### config.mk
export PLATFORM = asap7
export DESIGN_NAME = stc_frame_tracker
export DESIGN_NICKNAME = d
export VERILOG_FILES = /design/src/rtl/stc_frame_tracker_pkg.sv /design/src/rtl/stc_frame_tracker_mod_counter.sv /design/src/rtl/stc_frame_tracker.sv
export SDC_FILE = /design/constraint.sdc
export NUM_CORES = 1
export LEC_CHECK = 0
export BUFFER_PORTS_ARGS = -buffer_cell BUFx2_ASAP7_75t_R
export CORE_AREA = 0.8 0.8 11.4 11.6
export CORNER = TC
export CTS_CLUSTER_SIZE = 24
export DETAILED_ROUTE_END_ITERATION = 7
export DIE_AREA = 0 0 12.2 12.4
export MAX_ROUTING_LAYER = M5
export PLACE_DENSITY = 0.64
export SKIP_CTS_REPAIR_TIMING = 1
export SKIP_LAST_GASP = 1
export SYNTH_ARGS = -nofsm -noshare
export SYNTH_HDL_FRONTEND = slang
export SYNTH_SLANG_ARGS = --single-unit
export TNS_END_PERCENT = 50
### constraint.sdc
# times in ps, capacitances in fF
create_clock -name clk -period 1140 [get_ports clk]
set_input_delay 57 -clock clk [delete_from_list [all_inputs] [get_ports clk]]
set_output_delay 57 -clock clk [all_outputs]
set_load 2 [all_outputs]
### src/rtl/stc_frame_tracker_pkg.sv
// rtl/stc_frame_tracker_pkg.sv - shared STC frame constants, state encoding and index helper
package stc_frame_tracker_pkg;

  typedef enum logic [1:0] {
    SEARCH = 2'd0,
    VERIFY = 2'd1,
    LOCKED = 2'd2
  } state_t;

  localparam int STC_FRAME_SAMPLES = 13312;
  localparam int STC_PILOT_SAMPLES = 512;

  // Next sample index with wrap from n-1 back to 0
  function automatic int wrap_inc(input int idx, input int n);
    return (idx == n - 1) ? 0 : idx + 1;
  endfunction

endpackage

### src/rtl/stc_frame_tracker_mod_counter.sv
// rtl/stc_frame_tracker_mod_counter.sv - modulo-N counter with load-to-zero and enable
module stc_mod_counter
  import stc_frame_tracker_pkg::*;
#(
  parameter int N = STC_FRAME_SAMPLES,
  parameter int W = 15
) (
  input  logic         clk,
  input  logic         reset,
  input  logic         en,
  input  logic         clr,
  output logic [W-1:0] count
);

  // Count modulo N; a clear wins over an advance in the same clock
  always_ff @(posedge clk or negedge reset) begin
    if (!reset) begin
      count <= '0;
    end else if (clr) begin
      count <= '0;
    end else if (en) begin
      count <= W'(wrap_inc(int'(count), N));
    end
  end

endmodule

### src/rtl/stc_frame_tracker.sv
// rtl/stc_frame_tracker.sv - STC frame acquisition, flywheel tracking and frame control outputs
module stc_frame_tracker
  import stc_frame_tracker_pkg::*;
#(
  parameter int FRAME_SAMPLES = STC_FRAME_SAMPLES,
  parameter int PILOT_SAMPLES = STC_PILOT_SAMPLES,
  parameter int WINDOW        = 4,
  parameter int MAX_MISSES    = 3,
  parameter int CNT_W         = 15
) (
  input  logic        clk,
  input  logic        reset,
  input  logic        clkEn,
  input  logic        validIn,
  input  logic        pilotFound,
  output logic        startOfFrame,
  output logic        validOut,
  output logic        lastSampleReset,
  output logic        locked,
  output logic [1:0]  missCount,
  output logic [15:0] frameCount
);

  localparam logic [CNT_W-1:0] WIN_HI    = CNT_W'(FRAME_SAMPLES - WINDOW);
  localparam logic [CNT_W-1:0] WIN_LO    = CNT_W'(WINDOW);
  localparam logic [CNT_W-1:0] CLOSE_IDX = CNT_W'(WINDOW + 1);
  localparam logic [CNT_W-1:0] PILOT_END = CNT_W'(PILOT_SAMPLES);
  localparam logic [1:0]       MISS_LAST = 2'(MAX_MISSES - 1);

  state_t           state, state_n;
  logic             strobe;
  logic [CNT_W-1:0] last_idx;
  logic [CNT_W-1:0] cur_idx;
  logic [CNT_W-1:0] eff_idx;
  logic             in_win, at_close;
  logic             win_acc, win_acc_n;
  logic             accept;
  logic             sof_n, lsr_n, vout_n;
  logic [1:0]       miss_n;

  assign strobe = clkEn & validIn;

  // last_idx holds the index given to the previous strobe; an accepted pilot pins it to 0
  stc_mod_counter #(
    .N(FRAME_SAMPLES),
    .W(CNT_W)
  ) u_idx (
    .clk  (clk),
    .reset(reset),
    .en   (strobe),
    .clr  (accept),
    .count(last_idx)
  );

  assign cur_idx  = CNT_W'(wrap_inc(int'(last_idx), FRAME_SAMPLES));
  assign in_win   = (cur_idx >= WIN_HI) || (cur_idx <= WIN_LO);
  assign at_close = (cur_idx == CLOSE_IDX);
  assign eff_idx  = accept ? '0 : cur_idx;
  assign locked   = (state == LOCKED);

  // Next-state and output decode for the acquisition/tracking FSM, evaluated per strobe
  always_comb begin
    state_n   = state;
    win_acc_n = win_acc;
    miss_n    = missCount;
    accept    = 1'b0;
    sof_n     = 1'b0;
    lsr_n     = 1'b0;
    if (strobe) begin
      case (state)
        SEARCH: begin
          if (pilotFound) begin
            accept    = 1'b1;
            win_acc_n = 1'b1;
            state_n   = VERIFY;
          end
        end
        VERIFY: begin
          if (pilotFound && in_win && !win_acc) begin
            accept    = 1'b1;
            win_acc_n = 1'b1;
            miss_n    = 2'd0;
            sof_n     = 1'b1;
            state_n   = LOCKED;
          end else if (at_close) begin
            win_acc_n = 1'b0;
            if (!win_acc) state_n = SEARCH;
          end
        end
        LOCKED: begin
          if (pilotFound && in_win && !win_acc) begin
            accept    = 1'b1;
            win_acc_n = 1'b1;
            miss_n    = 2'd0;
            sof_n     = 1'b1;
          end else if (at_close) begin
            win_acc_n = 1'b0;
            if (!win_acc) begin
              if (missCount == MISS_LAST) begin
                state_n = SEARCH;
                lsr_n   = 1'b1;
                miss_n  = 2'd0;
              end else begin
                miss_n = missCount + 2'd1;
                sof_n  = 1'b1;
              end
            end
          end
        end
        default: state_n = SEARCH;
      endcase
    end
    vout_n = strobe && (state_n == LOCKED) && (eff_idx >= PILOT_END);
  end

  // State and registered outputs; everything holds while clkEn is low
  always_ff @(posedge clk or negedge reset) begin
    if (!reset) begin
      state           <= SEARCH;
      win_acc         <= 1'b0;
      missCount       <= 2'd0;
      startOfFrame    <= 1'b0;
      lastSampleReset <= 1'b0;
      validOut        <= 1'b0;
      frameCount      <= 16'd0;
    end else if (clkEn) begin
      state           <= state_n;
      win_acc         <= win_acc_n;
      missCount       <= miss_n;
      startOfFrame    <= sof_n;
      lastSampleReset <= lsr_n;
      validOut        <= vout_n;
      if (sof_n) frameCount <= frameCount + 16'd1;
    end
  end

endmodule

[Word level (Yosys, flattened, before mapping)]
Index checks and enable logic that the tools add are counted.
Storage, ports and cells
  flip-flop bits (word level): 39
  input bits: 5
Cells by class
  muxes and demuxes: 40
  equal/unequal tests: 11
  $lt $le $gt $ge: 3
  reduce and logical (&&, ||, !) cells: 14
  $add $sub $neg: 3
  bitwise gates (word level): 1
Operators by type and width (number)
  $mux W15: 4
  $mux W2: 14
  $mux W1: 17
  $add A16 B1 Y16 const B: 1
  $add A15 B1 Y15 const B: 1
  $eq A15 B15 Y1 const B: 1
  $eq A15 B3 Y1 const B: 1
  $ge A15 B10 Y1 const B: 1
  $ge A15 B14 Y1 const B: 1
  $le A15 B3 Y1 const B: 1
  $eq A2 B2 Y1 const B: 3
  $ne A3 B1 Y1 const B: 2
  $pmux W1 S2: 3
  $pmux W2 S3: 1
  $reduce_and A6 Y1: 1
  $reduce_bool A2 Y1: 3
  $reduce_and A5 Y1: 1
  $logic_and A1 B1 Y1: 4
  $ne A2 B2 Y1 const B: 2
  $pmux W2 S2: 1
  $ne A3 B2 Y1 const B: 1
  $add A2 B1 Y2 const B: 1
  $eq A2 B1 Y1 const B: 1
  $logic_not A2 Y1: 1
  other kinds (5): 5

[Depth between registers and ports, before layout]
Gate-level depths: netlist of run 1.
  depth in word-level cells: 12
  mapped depth: 12
  mapped depth without buffers: 8

[Hierarchy]
From an unflattened synthesis of run 1, not the netlist that was laid out.
Second synthesis, totals
  cells, all modules: 276
  area, all modules: 37.456 um2
Modules (own cells, without submodules)
  stc_frame_tracker: times used 1, cells an instance 190, sequential area each 9.098 um2, area each 25.471 um2
  stc_mod_counter: times used 1, cells an instance 86, sequential area each 5.686 um2, area each 11.985 um2

[Worst setup path after synthesis of run 1]
OpenSTA, ideal clock, no wires.
  kind: flip-flop to flip-flop
  start: register u_idx.count[5]
  end: register frameCount[7]
  data required time: 1113.2 ps
  arrival time: 397.8 ps
  clock period less this slack: 424.6 ps
  setup slack: 715.4 ps
  stages on the path, launching flop included: 11
  buffers on the path: 2
  path through: DFFASRHQNx1 OR4x1 BUFx3 OR3x1 OR3x1 AO211x2 OR3x1 AO21x1 BUFx6f OR4x1 XNOR2x1
Between the ends
  cells in the longest elaborated chain, start to end: 10
RTL lines
  from (decl): line stc_frame_tracker_mod_counter.sv:12  | output logic [W-1:0] count
  from (signal assigned): line stc_frame_tracker_mod_counter.sv:22  | count <= W'(wrap_inc(int'(count), N));
  $add A15 B1 Y15 or $eq A15 B15 Y1 (tied branches): line stc_frame_tracker_pkg.sv:15  | return (idx == n - 1) ? 0 : idx + 1;
  $mux W15 (*): line stc_frame_tracker_pkg.sv:15
  $ge A15 B14 Y1 or $le A15 B3 Y1 (tied branches): line stc_frame_tracker.sv:56  | assign in_win = (cur_idx >= WIN_HI) || (cur_idx <= WIN_LO);
  $logic_or A1 B1 Y1: line stc_frame_tracker.sv:56
  $logic_and A1 B1 Y1 (2 in series): line stc_frame_tracker.sv:79, stc_frame_tracker.sv:91
  $mux W1, on equally long branches: line stc_frame_tracker.sv:91, stc_frame_tracker.sv:79
  $pmux W1 S2 (*): line stc_frame_tracker.sv:70  | case (state)
  $mux W1 (*): line stc_frame_tracker.sv:69  | if (strobe) begin
  $reduce_and A2 Y1 (no source line) (*)
  to (signal assigned): line stc_frame_tracker.sv:133  | if (sof_n) frameCount <= frameCount + 16'd1;
  to (decl): line stc_frame_tracker.sv:21  | output logic [15:0] frameCount
Mark *: on every way between the ends. The rest lies on a longest branch, timed or not.
A chain may end at the register's enable or synchronous reset.

[Worst setup path in the final report of run 1]
  start: register u_idx.count[0]
  end: register frameCount[2]
Same word-level chain as after synthesis.

==> metrics.cfg, run 1 <==
[run_status]
status=finished, final reports clean

[clock_tree]
cts_sinks=39
clock-root-buffer=BUFx2
clk_pin_slew_worst_paths_ps=40
clkLatencyLatePin_ps=56
htree_num_levels=2
cts_max_path_buffers=2
cts_tree=built
numCtsBuffers=5

[synth]
yosysTopAreaCell=DFFASRHQNx1
yosysWarnings=1
ys_async_sr_fraction=1.000
synth_area_per_cell_um2=0.1370
yosysUniqueCellTypes=38
ys_ff_latch=39
netlist_area_um2=41.10
syn_inst=300
synth_area_leaders=DFFASRHQNx1, NAND2x1, AO21x1
synth.most_common_cell=INVx1
synth_top_area_share=0.3597
ys_seq_area_frac=0.3597
synthFlopType=DFFASRHQNx1
synthTopCellsByCount=INVx1, DFFASRHQNx1, NAND2x1

[cells_and_area]
drive_above_1_share=0.2346
syn2layout_area_growth_pct=12.10
final_util=0.4134
diodes=0
final_area_um2=46.07
num-nets-final=362
fillers=569

[detailed_routing]
routed_wl_um=782
drc=0
vias_per_cell=6.732
via_count=2935
drt-initial-drc-count=73
wire_per_inst_um=1.794
firstDrtPassIters=3
drtAntennaViolNets=0

[power_and_ir_drop]
powerDensity_nw_per_um2=2442
ir_worst_vdd_uv=696.0
p_leak_nw=35.32

[setup_path]
critical_path_arrival_ps=554
r2r-end=frameCount[2]
crit_chain=OR4x1 > OR3x1 > OR3x1 > NAND2x1 > AO21x1 > AO21x1 > NOR3x1 > XNOR2x2
ff2ff_path_depth=8
critPathRequiredTime_ps=1182
reg2reg_from=u_idx.count[0]
setup.worst_path.end_class=flip-flop
slowest_stage=OR4x1
start_kind=flip-flop
cp_max_fo=16
r2r_slack_ps=628
criticalPathCategory=reg2reg
max_stage_delay_ps=101

[placement]
placed_cell_area_um2=45.33
gp_congestion=0.6529
dpl.hpwl_um=583.5
dp_slack_ps=633.5
portBuffers=26

[floorplan]
initial_utilization=0.3688
die_area_um2=151.3
rows=39
core-area_um2=111.5
chipWidth_um=12.20
ioPinCount=27
die_height_um=12.40

[run]
drv_cap=0

[global_routing]
track_usage=0.08548
grt_pass1_wl_mm=1.314
grt_max_degree=40
grt_pass1_vias=2728
grt.overflow.total=0

[worst_hold_path]
hold_path.class=in2reg
min_from=clkEn
min_path_cells=2
whs_endpoint=startOfFrame

[timing]
fin_crit_ps=512.4
finClkSkew_ps=6.615
fmax_mhz=1952
tns_ps=0
hold_violations=0
finalMaxSlewViolations=0
finalWorstSetupSlack_ps=627.6
tightest_slew_ps=200.8
slew-limit-headroom=0.3726
finalSetupViolCount=0
rsz0062_at_grt=no
whs_ps=10.80
period_share=0.4495

[state kept, by name, indices dropped and copies added (netlist names)]
signal,cells
frameCount,16
u_idx.count,15
missCount,2
state,2
lastSampleReset,1
startOfFrame,1
validOut,1
win_acc,1
[report_power, final]
group	internal, mW	total, mW	leakage, nW	switching, mW
logic	0.0200	0.0441	27.4	0.0241
clock network	0.00909	0.0239	0.853	0.0148
registers	0.0370	0.0445	7.02	0.00749
total	0.0661	0.112	35.3	0.0463
[per-layer routing]
metal	vias to the layer above	routed length, µm	track usage
M3	142	387	0.1314
M7	-	0	-
M4	13	69	0.01711
M2	1655	317	0.1613
M1	1125	-	-
M5	0	8	0.009920
M6	0	0	-
[through the flow]
| stage | std cells | power, mW |
|---|---|---|
| after global placement | 428 | 0.08919 |
| after floorplan | 338 | 0.08855 |
| after CTS | 436 | 0.1131 |
| after detailed placement | 428 | 0.08954 |
| after global routing | 436 | 0.1171 |
| final | 436 | 0.1125 |
[cell type report]
type                       count  area, µm²  area share
tie                           39      1.706     0.03703
inverter                      40      1.750     0.03797
sequential                    39      14.78      0.3209
tap                           78      2.274     0.04937
multi-input combinational    206      22.92      0.4975
timing repair buffer          26      1.895     0.04114
clock inverter                 2     0.1750    0.003797
clock buffer                   6     0.5686     0.01234
[cells by family (layout without fill, tap and decap cells)]
kind of cell           count (synthesis)  after routing  share of synthesized area
AO/OA/AOI/OAI                         86             86                     0.2494
XOR/XNOR                              14             14                    0.05640
buffers and inverters                 54             74                    0.08159
flip-flops                            39             39                     0.3597
other                                  1             39                   0.001064
AND/OR/NAND/NOR                      106            106                     0.2519
[worst max-delay path, delay by kind of cell, from the launching register on]
family | cells | cell delay [ps]
AOI/OAI and AO/OA | 2 | 89
xor gates and xnor gates | 1 | 36
DFF | 1 | 93
and+or+nand+nor | 5 | 277
[worst max-delay path by stage]
stage | start | end | slack, ps | depth (start not counted)
floorplan | u_idx.count[5] | frameCount[7] | 715 | 10
global placement | u_idx.count[0] | frameCount[2] | 642 | 8
detailed placement | u_idx.count[0] | frameCount[2] | 634 | 8
CTS | u_idx.count[0] | frameCount[2] | 627 | 8
global route | u_idx.count[0] | frameCount[2] | 610 | 8
finish | u_idx.count[0] | frameCount[2] | 628 | 8
[cell usage in the layout (no fill, tap or decap), drive strengths merged, types with 14 or more instances in the layout]
cell type / netlist / routed
OR3: 21 / 21
OR4: 16 / 16
TIEHI: 1 / 39
AO21: 22 / 22
OA21: 14 / 14
INV: 40 / 42
NAND2: 22 / 22
AND2: 14 / 14
BUF: 14 / 32
DFFASRHQN: 39 / 39
Note: power is estimated with default switching activity, not from simulation.
==> run 2, diff against run 1 <==
--- a/config.mk
+++ b/config.mk
@@ -5,14 +5,15 @@
 export SDC_FILE = /design/constraint.sdc
 export NUM_CORES = 1
 export LEC_CHECK = 0
+export ABC_AREA = 1
 export BUFFER_PORTS_ARGS = -buffer_cell BUFx2_ASAP7_75t_R
-export CORE_AREA = 0.8 0.8 11.4 11.6
+export CORE_AREA = 0.8 0.8 12.2 12.4
 export CORNER = TC
 export CTS_CLUSTER_SIZE = 24
 export DETAILED_ROUTE_END_ITERATION = 7
-export DIE_AREA = 0 0 12.2 12.4
+export DIE_AREA = 0 0 13 13.2
 export MAX_ROUTING_LAYER = M5
-export PLACE_DENSITY = 0.64
+export PLACE_DENSITY = 0.66
 export SKIP_CTS_REPAIR_TIMING = 1
 export SKIP_LAST_GASP = 1
 export SYNTH_ARGS = -nofsm -noshare
==> constraint.sdc (replaced) <==
# times in ps, capacitances in fF
create_clock -name clk -period 470 [get_ports clk]
set_input_delay 23.5 -clock clk [delete_from_list [all_inputs] [get_ports clk]]
set_output_delay 23.5 -clock clk [all_outputs]
set_load 2 [all_outputs]
==> run 2 against run 1 <==
Effect of this change:
- worst setup slack worse by 610 ps
- clock power rose to 2.7 times the previous value
- first-iteration DRC count decreased by 33%
- cell count is 18% higher
- clock skew down 2.7 ps
- via count rose by 5.5%
- register-to-register slack worse by 610 ps
- combinational power increased to 5.4 times the previous value
- count of clock-buffer cells in the layout increased by 1
- non-clock buffer count up 21
- critical path depth grew 7
- hold slack worse by 4.3 ps
==> metrics.cfg, run 2 <==
[global_routing]
track_usage=0.07876  ; was 0.08548
grt_pass1_wl_mm=1.371  ; was 1.314 mm
grt_pass1_vias=2974  ; was 2728
grt_max_degree=40  ; unchanged
grt.overflow.total=0  ; unchanged

[setup_path]
setup.worst_path.end_class=flip-flop  ; unchanged
criticalPathCategory=reg2reg  ; unchanged
critical_path_arrival_ps=488  ; was 554 ps
cp_common_cell=NOR2x2
start_kind=flip-flop  ; unchanged
critPathRequiredTime_ps=509  ; was 1182 ps
slowest_stage=DFFASRHQNx1  ; was OR4x1
cp_max_fo=17  ; was 16
crit_chain=NOR2x2 > NAND2x2 > NOR2x2 > BUFx3 > NAND3x1 > XOR2x2 > NOR3x1 > INVx3 > NOR2x2 > NAND3x1 > OAI21x1 > BUFx6f > INVx11 > OAI21x1 > NAND2x2  ; was OR4x1 > OR3x1 > OR3x1 > NAND2x1 > AO21x1 > AO21x1 > NOR3x1 > XNOR2x2
max_stage_delay_ps=71  ; was 101 ps

[detailed_routing]
vias_per_cell=6.012  ; was 6.732
wire_per_inst_um=1.565  ; was 1.794 µm
route.layer.m2.wl_um=352  ; was 317 µm
wl_m3_um=405  ; was 387 µm
drtAntennaViolNets=0  ; unchanged
dr_wl_m4_um=40  ; was 69 µm
routed_wl_um=806  ; was 782 µm
via_count=3096  ; was 2935
drc=0  ; unchanged
firstDrtPassIters=3  ; unchanged
drt-initial-drc-count=49  ; was 73

[synth]
ys_seq_area_frac=0.3076  ; was 0.3597
syn_inst=350  ; was 300
netlist_area_um2=48.07  ; was 41.10 µm²
synth-compound-area-share=0.1626  ; was 0.2494
ys_async_sr_fraction=1.000  ; unchanged
synthFlopType=DFFASRHQNx1  ; unchanged
synth_top_area_share=0.3076  ; was 0.3597
synth_xor_area_frac=0.07674  ; was 0.05640
synthSimpleGateAreaFrac=0.3631  ; was 0.2519
yosysWarnings=1  ; unchanged
synth_area_per_cell_um2=0.1373  ; was 0.1370 µm²
synth_comb_area_leader=simple AND/OR/NAND/NOR gates  ; unchanged
synthAdderAreaFrac=0  ; unchanged
synth.most_common_cell=INVx1  ; unchanged
yosysUniqueCellTypes=35  ; was 38
synth_area_leaders=DFFASRHQNx1, NAND3x1, OAI21x1  ; was DFFASRHQNx1, NAND2x1, AO21x1
yosysTopAreaCell=DFFASRHQNx1  ; unchanged
synthTopCellsByCount=INVx1, DFFASRHQNx1, NAND2x1, OAI21x1, NOR2x1  ; was INVx1, DFFASRHQNx1, NAND2x1
ys_ff_latch=39  ; unchanged

[power_and_ir_drop]
powerDensity_nw_per_um2=7710  ; was 2442 nW/µm²
p_sw_frac=0.4811  ; was 0.4119
ir_worst_vdd_uv=2926  ; was 696.0 µV
p_clk_frac=0.153  ; was 0.212
p_leak_nw=41.81  ; was 35.32 nW
p_int_uw=221.0  ; was 66.12 µW
seq_power_share=0.293  ; was 0.395
p_sw_uw=204.9  ; was 46.34 µW
combPwrFrac=0.554  ; was 0.392

[cells_and_area]
num-nets-final=435  ; was 362
layout_common_cells=INVx1, DFFASRHQNx1, TIEHIx1  ; unchanged
regMostFlops=frameCount  ; unchanged
diodes=0  ; unchanged
final_area_um2=55.24  ; was 46.07 µm²
syn2layout_area_growth_pct=14.92  ; was 12.10%
final_util=0.4296  ; was 0.4134
layout_commonest_cell=INVx1  ; unchanged
largest_register_ffs=16  ; unchanged
biggestRegsByFlops=frameCount (16), u_idx.count (15)  ; unchanged
drive_above_1_share=0.2970  ; was 0.2346

[timing]
rsz0062_at_grt=no  ; unchanged
finalMaxSlewViolations=0  ; unchanged
tightest_slew_ps=177.3  ; was 200.8 ps
hold_violations=0  ; unchanged
period_share=0.9548  ; was 0.4495
fmax_mhz=2228  ; was 1952 MHz
finalSetupViolCount=0  ; unchanged
finClkSkew_ps=3.948  ; was 6.615 ps
tns_ps=0  ; unchanged
slew-limit-headroom=0.4459  ; was 0.3726
fin_crit_ps=448.7  ; was 512.4 ps

[run]
drv_cap=0  ; unchanged

[floorplan]
rows=42  ; was 39
initial_utilization=0.3738  ; was 0.3688
ioPinCount=27  ; unchanged
die_area_um2=171.6  ; was 151.3 µm²
chipWidth_um=13  ; was 12.20 µm
core-area_um2=128.6  ; was 111.5 µm²
die_height_um=13.20  ; was 12.40 µm

[clock_tree]
cts_tree=built  ; unchanged
htree_num_levels=2  ; unchanged
numCtsBuffers=5  ; unchanged
clkLatencyLatePin_ps=57  ; was 56 ps
clk_pin_slew_worst_paths_ps=26  ; was 40 ps
clock-root-buffer=BUFx4  ; was BUFx2
cts_max_path_buffers=2  ; unchanged
cts_sinks=39  ; unchanged

[worst_hold_path]
hold_path.class=in2reg  ; unchanged

[run_status]
status=finished, final reports clean  ; unchanged

[placement]
portBuffers=26  ; unchanged
dpl.hpwl_um=615.8  ; was 583.5 µm
gp_congestion=0.6001  ; was 0.6529
placed_cell_area_um2=53.63  ; was 45.33 µm²

## run 2: cell types whose count changed in the layout (fill, tap and decap cells not counted), sizes merged, moves of 5 or more
cell	previous run	this run
NOR2	6	39
NAND2	22	51
NAND3	1	29
OAI21	11	37
BUF	32	54
XOR2	1	22
OR3	21	1
AO21	22	7
OA21	14	0
OR4	16	2
XNOR2	13	1
INV	42	53
AOI22	8	1
AO22	5	0
## run 2: worst max-delay path: cells and delay by family (launching register included)
| kind | cells | cell delay (ps) |
|---|---|---|
| AO/OA/AOI/OAI | 2 | 34 |
| flip-flops | 1 | 71 |
| buffers and inverters | 4 | 97 |
| AND/OR/NAND/NOR | 8 | 183 |
| XOR/XNOR | 1 | 33 |
## run 2: cells by family (layout without fill, tap and decap cells)
logic type                Yosys count  after routing
and+or+nand+nor                   156            157
AOI/OAI and AO/OA                  66             66
buffers and inverters              65            107
DFF                                39             39
xor gates and xnor gates           23             23
other                               1             39
## run 2: metrics by stage
| stage | setup WS, ps | hold slack [ps] | instances | power [mW] |
|---|---|---|---|---|
| 6_report | 21.26 | 6.469 | 515 | 0.4259 |
| 5_1_grt | 1.755 | 4.195 | 515 | 0.4462 |
| 4_1_cts | 0.4182 | -17.86 | 506 | 0.4267 |
| 3_5_place_dp | 2.019 | 46.77 | 498 | 0.3620 |
| 3_3_place_gp | 4.783 | 46.84 | 498 | 0.3615 |
| 2_1_floorplan | 33.89 | 2.337 | 388 | 0.3353 |
## run 2: final timing paths
| path | from | end | slack, ps | cells past startpoint |
|---|---|---|---|---|
| max in group asynchronous | reset | u_idx.count[8] | 420 | 2 |
| min in group asynchronous | reset | frameCount[0] | 11 | 2 |
| setup / recovery | u_idx.count[0] | frameCount[2] | 21 | 15 |
| setup reg to reg | u_idx.count[0] | frameCount[2] | 21 | 15 |
| hold reg to reg | startOfFrame | startOfFrame | 56 | 1 |
| hold / removal | validIn | u_idx.count[0] | 6 | 3 |
## run 2: power groups by stage
stage	sequential, mW	combinational, mW	clock (mW)
2_1_floorplan	0.126	0.210	0
6_report	0.125	0.236	0.0650
5_1_grt	0.127	0.249	0.0699
3_3_place_gp	0.128	0.234	0
3_5_place_dp	0.128	0.234	0
4_1_cts	0.126	0.235	0.0663
## run 2: area by class of cell
| cell class | instances | area, µm² |
|---|---|---|
| Clock buffer | 7 | 0.7873 |
| Clock inverter | 1 | 0.08748 |
| Tap cell | 84 | 2.449 |
| Tie cell | 39 | 1.706 |
| Inverter | 52 | 2.639 |
| Multi-Input combinational cell | 246 | 29.04 |
| Fill cell | 647 | 73.35 |
| Sequential cell | 39 | 14.78 |
| Timing Repair Buffer | 47 | 3.747 |
## run 2: per-layer routing
metal  vias up  global-route usage  part of all wire
M7           -                   -                 0
M6           0                   -                 0
M5           0            0.006980            0.0087
M4          16             0.01280             0.050
M3         106              0.1209              0.50
M2        1738              0.1532              0.44
M1        1236                   -                 -
==> run 3, diff against run 2 <==
--- a/config.mk
+++ b/config.mk
@@ -7,13 +7,14 @@
 export LEC_CHECK = 0
 export ABC_AREA = 1
 export BUFFER_PORTS_ARGS = -buffer_cell BUFx2_ASAP7_75t_R
-export CORE_AREA = 0.8 0.8 12.2 12.4
+export CORE_AREA = 0.5 0.5 11.9 12.1
 export CORNER = TC
 export CTS_CLUSTER_SIZE = 24
 export DETAILED_ROUTE_END_ITERATION = 7
-export DIE_AREA = 0 0 13 13.2
+export DIE_AREA = 0 0 12.4 12.6
 export MAX_ROUTING_LAYER = M5
 export PLACE_DENSITY = 0.66
+export REMOVE_ABC_BUFFERS = 1
 export SKIP_CTS_REPAIR_TIMING = 1
 export SKIP_LAST_GASP = 1
 export SYNTH_ARGS = -nofsm -noshare
==> run 3 against run 2 <==
Effect of this change:
- the run now ends with hold timing unresolved
- non-clock buffer count increased by 3
- worst setup slack gained 0.21 ps
- flip-flop and latch count did not move
- first-iteration DRC count grew 10%
- global-route usage is 0.60 points higher
- fmax hardly changed
- hold slack got worse by 10 ps
- critical path depth is the same
- register-to-register slack hardly changed
- critical path type unchanged
- highest routed layer unchanged
==> metrics.cfg, run 3 (synthesized netlist as in run 2, its figures left out) <==
[run_status]
status=finished, violations left  ; was finished, final reports clean
violations=hold timing

[placement]
dp_slack_ps=0.3615  ; was 2.019 ps
placed_cells=498  ; unchanged
placed_cell_area_um2=53.63  ; unchanged
gp_congestion=0.5618  ; was 0.6001
dpl.hpwl_um=617.7  ; was 615.8 µm
portBuffers=26  ; unchanged

[setup_path]
slowest_stage=DFFASRHQNx1  ; unchanged
cp_common_cell=NOR2x2  ; unchanged
reg2reg_from=u_idx.count[0]  ; unchanged
crit_chain=NOR2x2 > NAND2x2 > NOR2x2 > BUFx3 > AO21x1 > AOI21x1 > NOR3x1 > INVx3 > NOR2x2 > NAND3x1 > OAI21x1 > BUFx6f > INVx11 > OAI21x1 > NAND2x2  ; was NOR2x2 > NAND2x2 > NOR2x2 > BUFx3 > NAND3x1 > XOR2x2 > NOR3x1 > INVx3 > NOR2x2 > NAND3x1 > OAI21x1 > BUFx6f > INVx11 > OAI21x1 > NAND2x2
r2r_slack_ps=21  ; about the same
startpoint=u_idx.count[0]  ; unchanged
start_kind=flip-flop  ; unchanged
setup.worst_path.end_class=flip-flop  ; unchanged
r2r-end=frameCount[5]  ; was frameCount[2]
endpoint=frameCount[5]  ; was frameCount[2]
criticalPathCategory=reg2reg  ; unchanged
cp_max_fo=17  ; unchanged
ff2ff_path_depth=15  ; unchanged
critPathRequiredTime_ps=509  ; about the same
critical_path_arrival_ps=488  ; about the same
max_stage_delay_ps=73  ; was 71 ps

[timing]
slew-limit-headroom=0.4556  ; was 0.4459
finalMaxSlewViolations=0  ; unchanged
tns_ps=0  ; unchanged
rsz0062_at_grt=no  ; unchanged
hold_violations=23  ; was 0
finalWorstSetupSlack_ps=21.46  ; was 21.26 ps
fmax_mhz=2229  ; was 2228 MHz
finalSetupViolCount=0  ; unchanged
tightest_slew_ps=174.2  ; was 177.3 ps
period_share=0.9543  ; was 0.9548
whs_ps=-3.594  ; was 6.469 ps
finClkSkew_ps=4.572  ; was 3.948 ps
fin_crit_ps=448.5  ; was 448.7 ps

[cells_and_area]
regMostFlops=frameCount  ; unchanged
diodes=0  ; unchanged
largest_register_ffs=16  ; unchanged
drive_above_1_share=0.3009  ; was 0.2970
layout_commonest_cell=INVx1  ; unchanged
fillers=674  ; was 647
syn2layout_area_growth_pct=14.89  ; was 14.92%
biggestRegsByFlops=frameCount (16), u_idx.count (15)  ; unchanged
num-nets-final=437  ; was 435
layout_common_cells=INVx1, DFFASRHQNx1, TIEHIx1  ; unchanged
fin_cells=516  ; was 515
final_area_um2=55.23  ; was 55.24 µm²

[detailed_routing]
routed_wl_um=794  ; was 806 µm
dr_wl_m4_um=34  ; was 40 µm
drtAntennaViolNets=0  ; unchanged
drc=0  ; unchanged
firstDrtPassIters=2  ; was 3
wire_per_inst_um=1.539  ; was 1.565 µm
via_count=3031  ; was 3096
vias_per_cell=5.874  ; was 6.012
route.layer.m2.wl_um=337  ; was 352 µm
drt-initial-drc-count=54  ; was 49
wl_m3_um=412  ; was 405 µm

[global_routing]
track_usage=0.08477  ; was 0.07876
grt_pass1_wl_mm=1.339  ; was 1.371 mm
grt_pass1_vias=2948  ; was 2974
grt.overflow.total=0  ; unchanged
grt_max_degree=40  ; unchanged

[clock_tree]
cts_max_path_buffers=2  ; unchanged
cts_tree=built  ; unchanged
numCtsBuffers=5  ; unchanged
clk_pin_slew_worst_paths_ps=25  ; was 26 ps
clkLatencyLatePin_ps=57  ; about the same
htree_num_levels=2  ; unchanged
clock-root-buffer=BUFx4  ; unchanged
cts_sinks=39  ; unchanged

[power_and_ir_drop]
powerDensity_nw_per_um2=7541  ; was 7710 nW/µm²
finalPower_uw=416.5  ; was 425.9 µW
p_leak_nw=42.22  ; was 41.81 nW
ir_worst_vdd_uv=2006  ; was 2926 µV

[floorplan]
initial_utilization=0.3738  ; unchanged
die_height_um=12.60  ; was 13.20 µm
core-area_um2=128.6  ; unchanged
chipWidth_um=12.40  ; was 13 µm
die_area_um2=156.2  ; was 171.6 µm²
ioPinCount=27  ; unchanged
rows=42  ; unchanged

[run]
drv_cap=0  ; unchanged

[worst_hold_path]
hold_path.class=in2async  ; was in2reg

-- run 3: where the power goes --
group	leakage (nW)	switching [mW]	internal [mW]
registers	5.86	0.0268	0.0985
logic	35.6	0.145	0.0916
clock network	0.776	0.0338	0.0213
total	42.2	0.205	0.211
-- run 3: how the worst min path moves through the flow --
stage	from	to	slack, ps	depth (start not counted)
after floorplan	reset	frameCount[0]	2	0
after global placement	clkEn	startOfFrame	47	2
after detailed placement	clkEn	startOfFrame	48	2
after CTS	clkEn	startOfFrame	-17	2
after global routing	reset	frameCount[6]	0.1	1
final	reset	frameCount[6]	-4	1
-- run 3: metrics by stage --
stage,util,hold slack [ps]
CTS,0.4222,-16.73
global route,0.4295,0.09705
detailed placement,0.4170,48.27
finish,0.4295,-3.594
global placement,0.4170,47.03
floorplan,-,2.337
-- run 3: worst max-delay path: cells and delay by family (launching register included) --
family | cells | cell delay (ps)
buf+inv | 4 | 99
compound gates | 4 | 81
flops | 1 | 73
simple gates | 7 | 168
-- run 3: cell type report --
cell class / instances / area (µm²) / share of cell area
clock buffers: 5 / 0.5103 / 0.009240
clock inverters: 2 / 0.1604 / 0.002904
inverters: 52 / 2.639 / 0.04778
multi-input cells: 245 / 28.96 / 0.5243
flip-flops and latches: 39 / 14.78 / 0.2677
well taps: 84 / 2.449 / 0.04435
tie cells: 39 / 1.706 / 0.03089
repair buffers: 50 / 4.024 / 0.07286
-- run 3: layer usage --
metal  track usage  share of wire  vias to the layer above
M1               -              -                     1238
M2          0.1582           0.42                     1696
M3          0.1341           0.52                       83
M4         0.01297          0.043                       14
M5         0.01136          0.013                        0
M6               -              0                        0
M7               -              0                        -
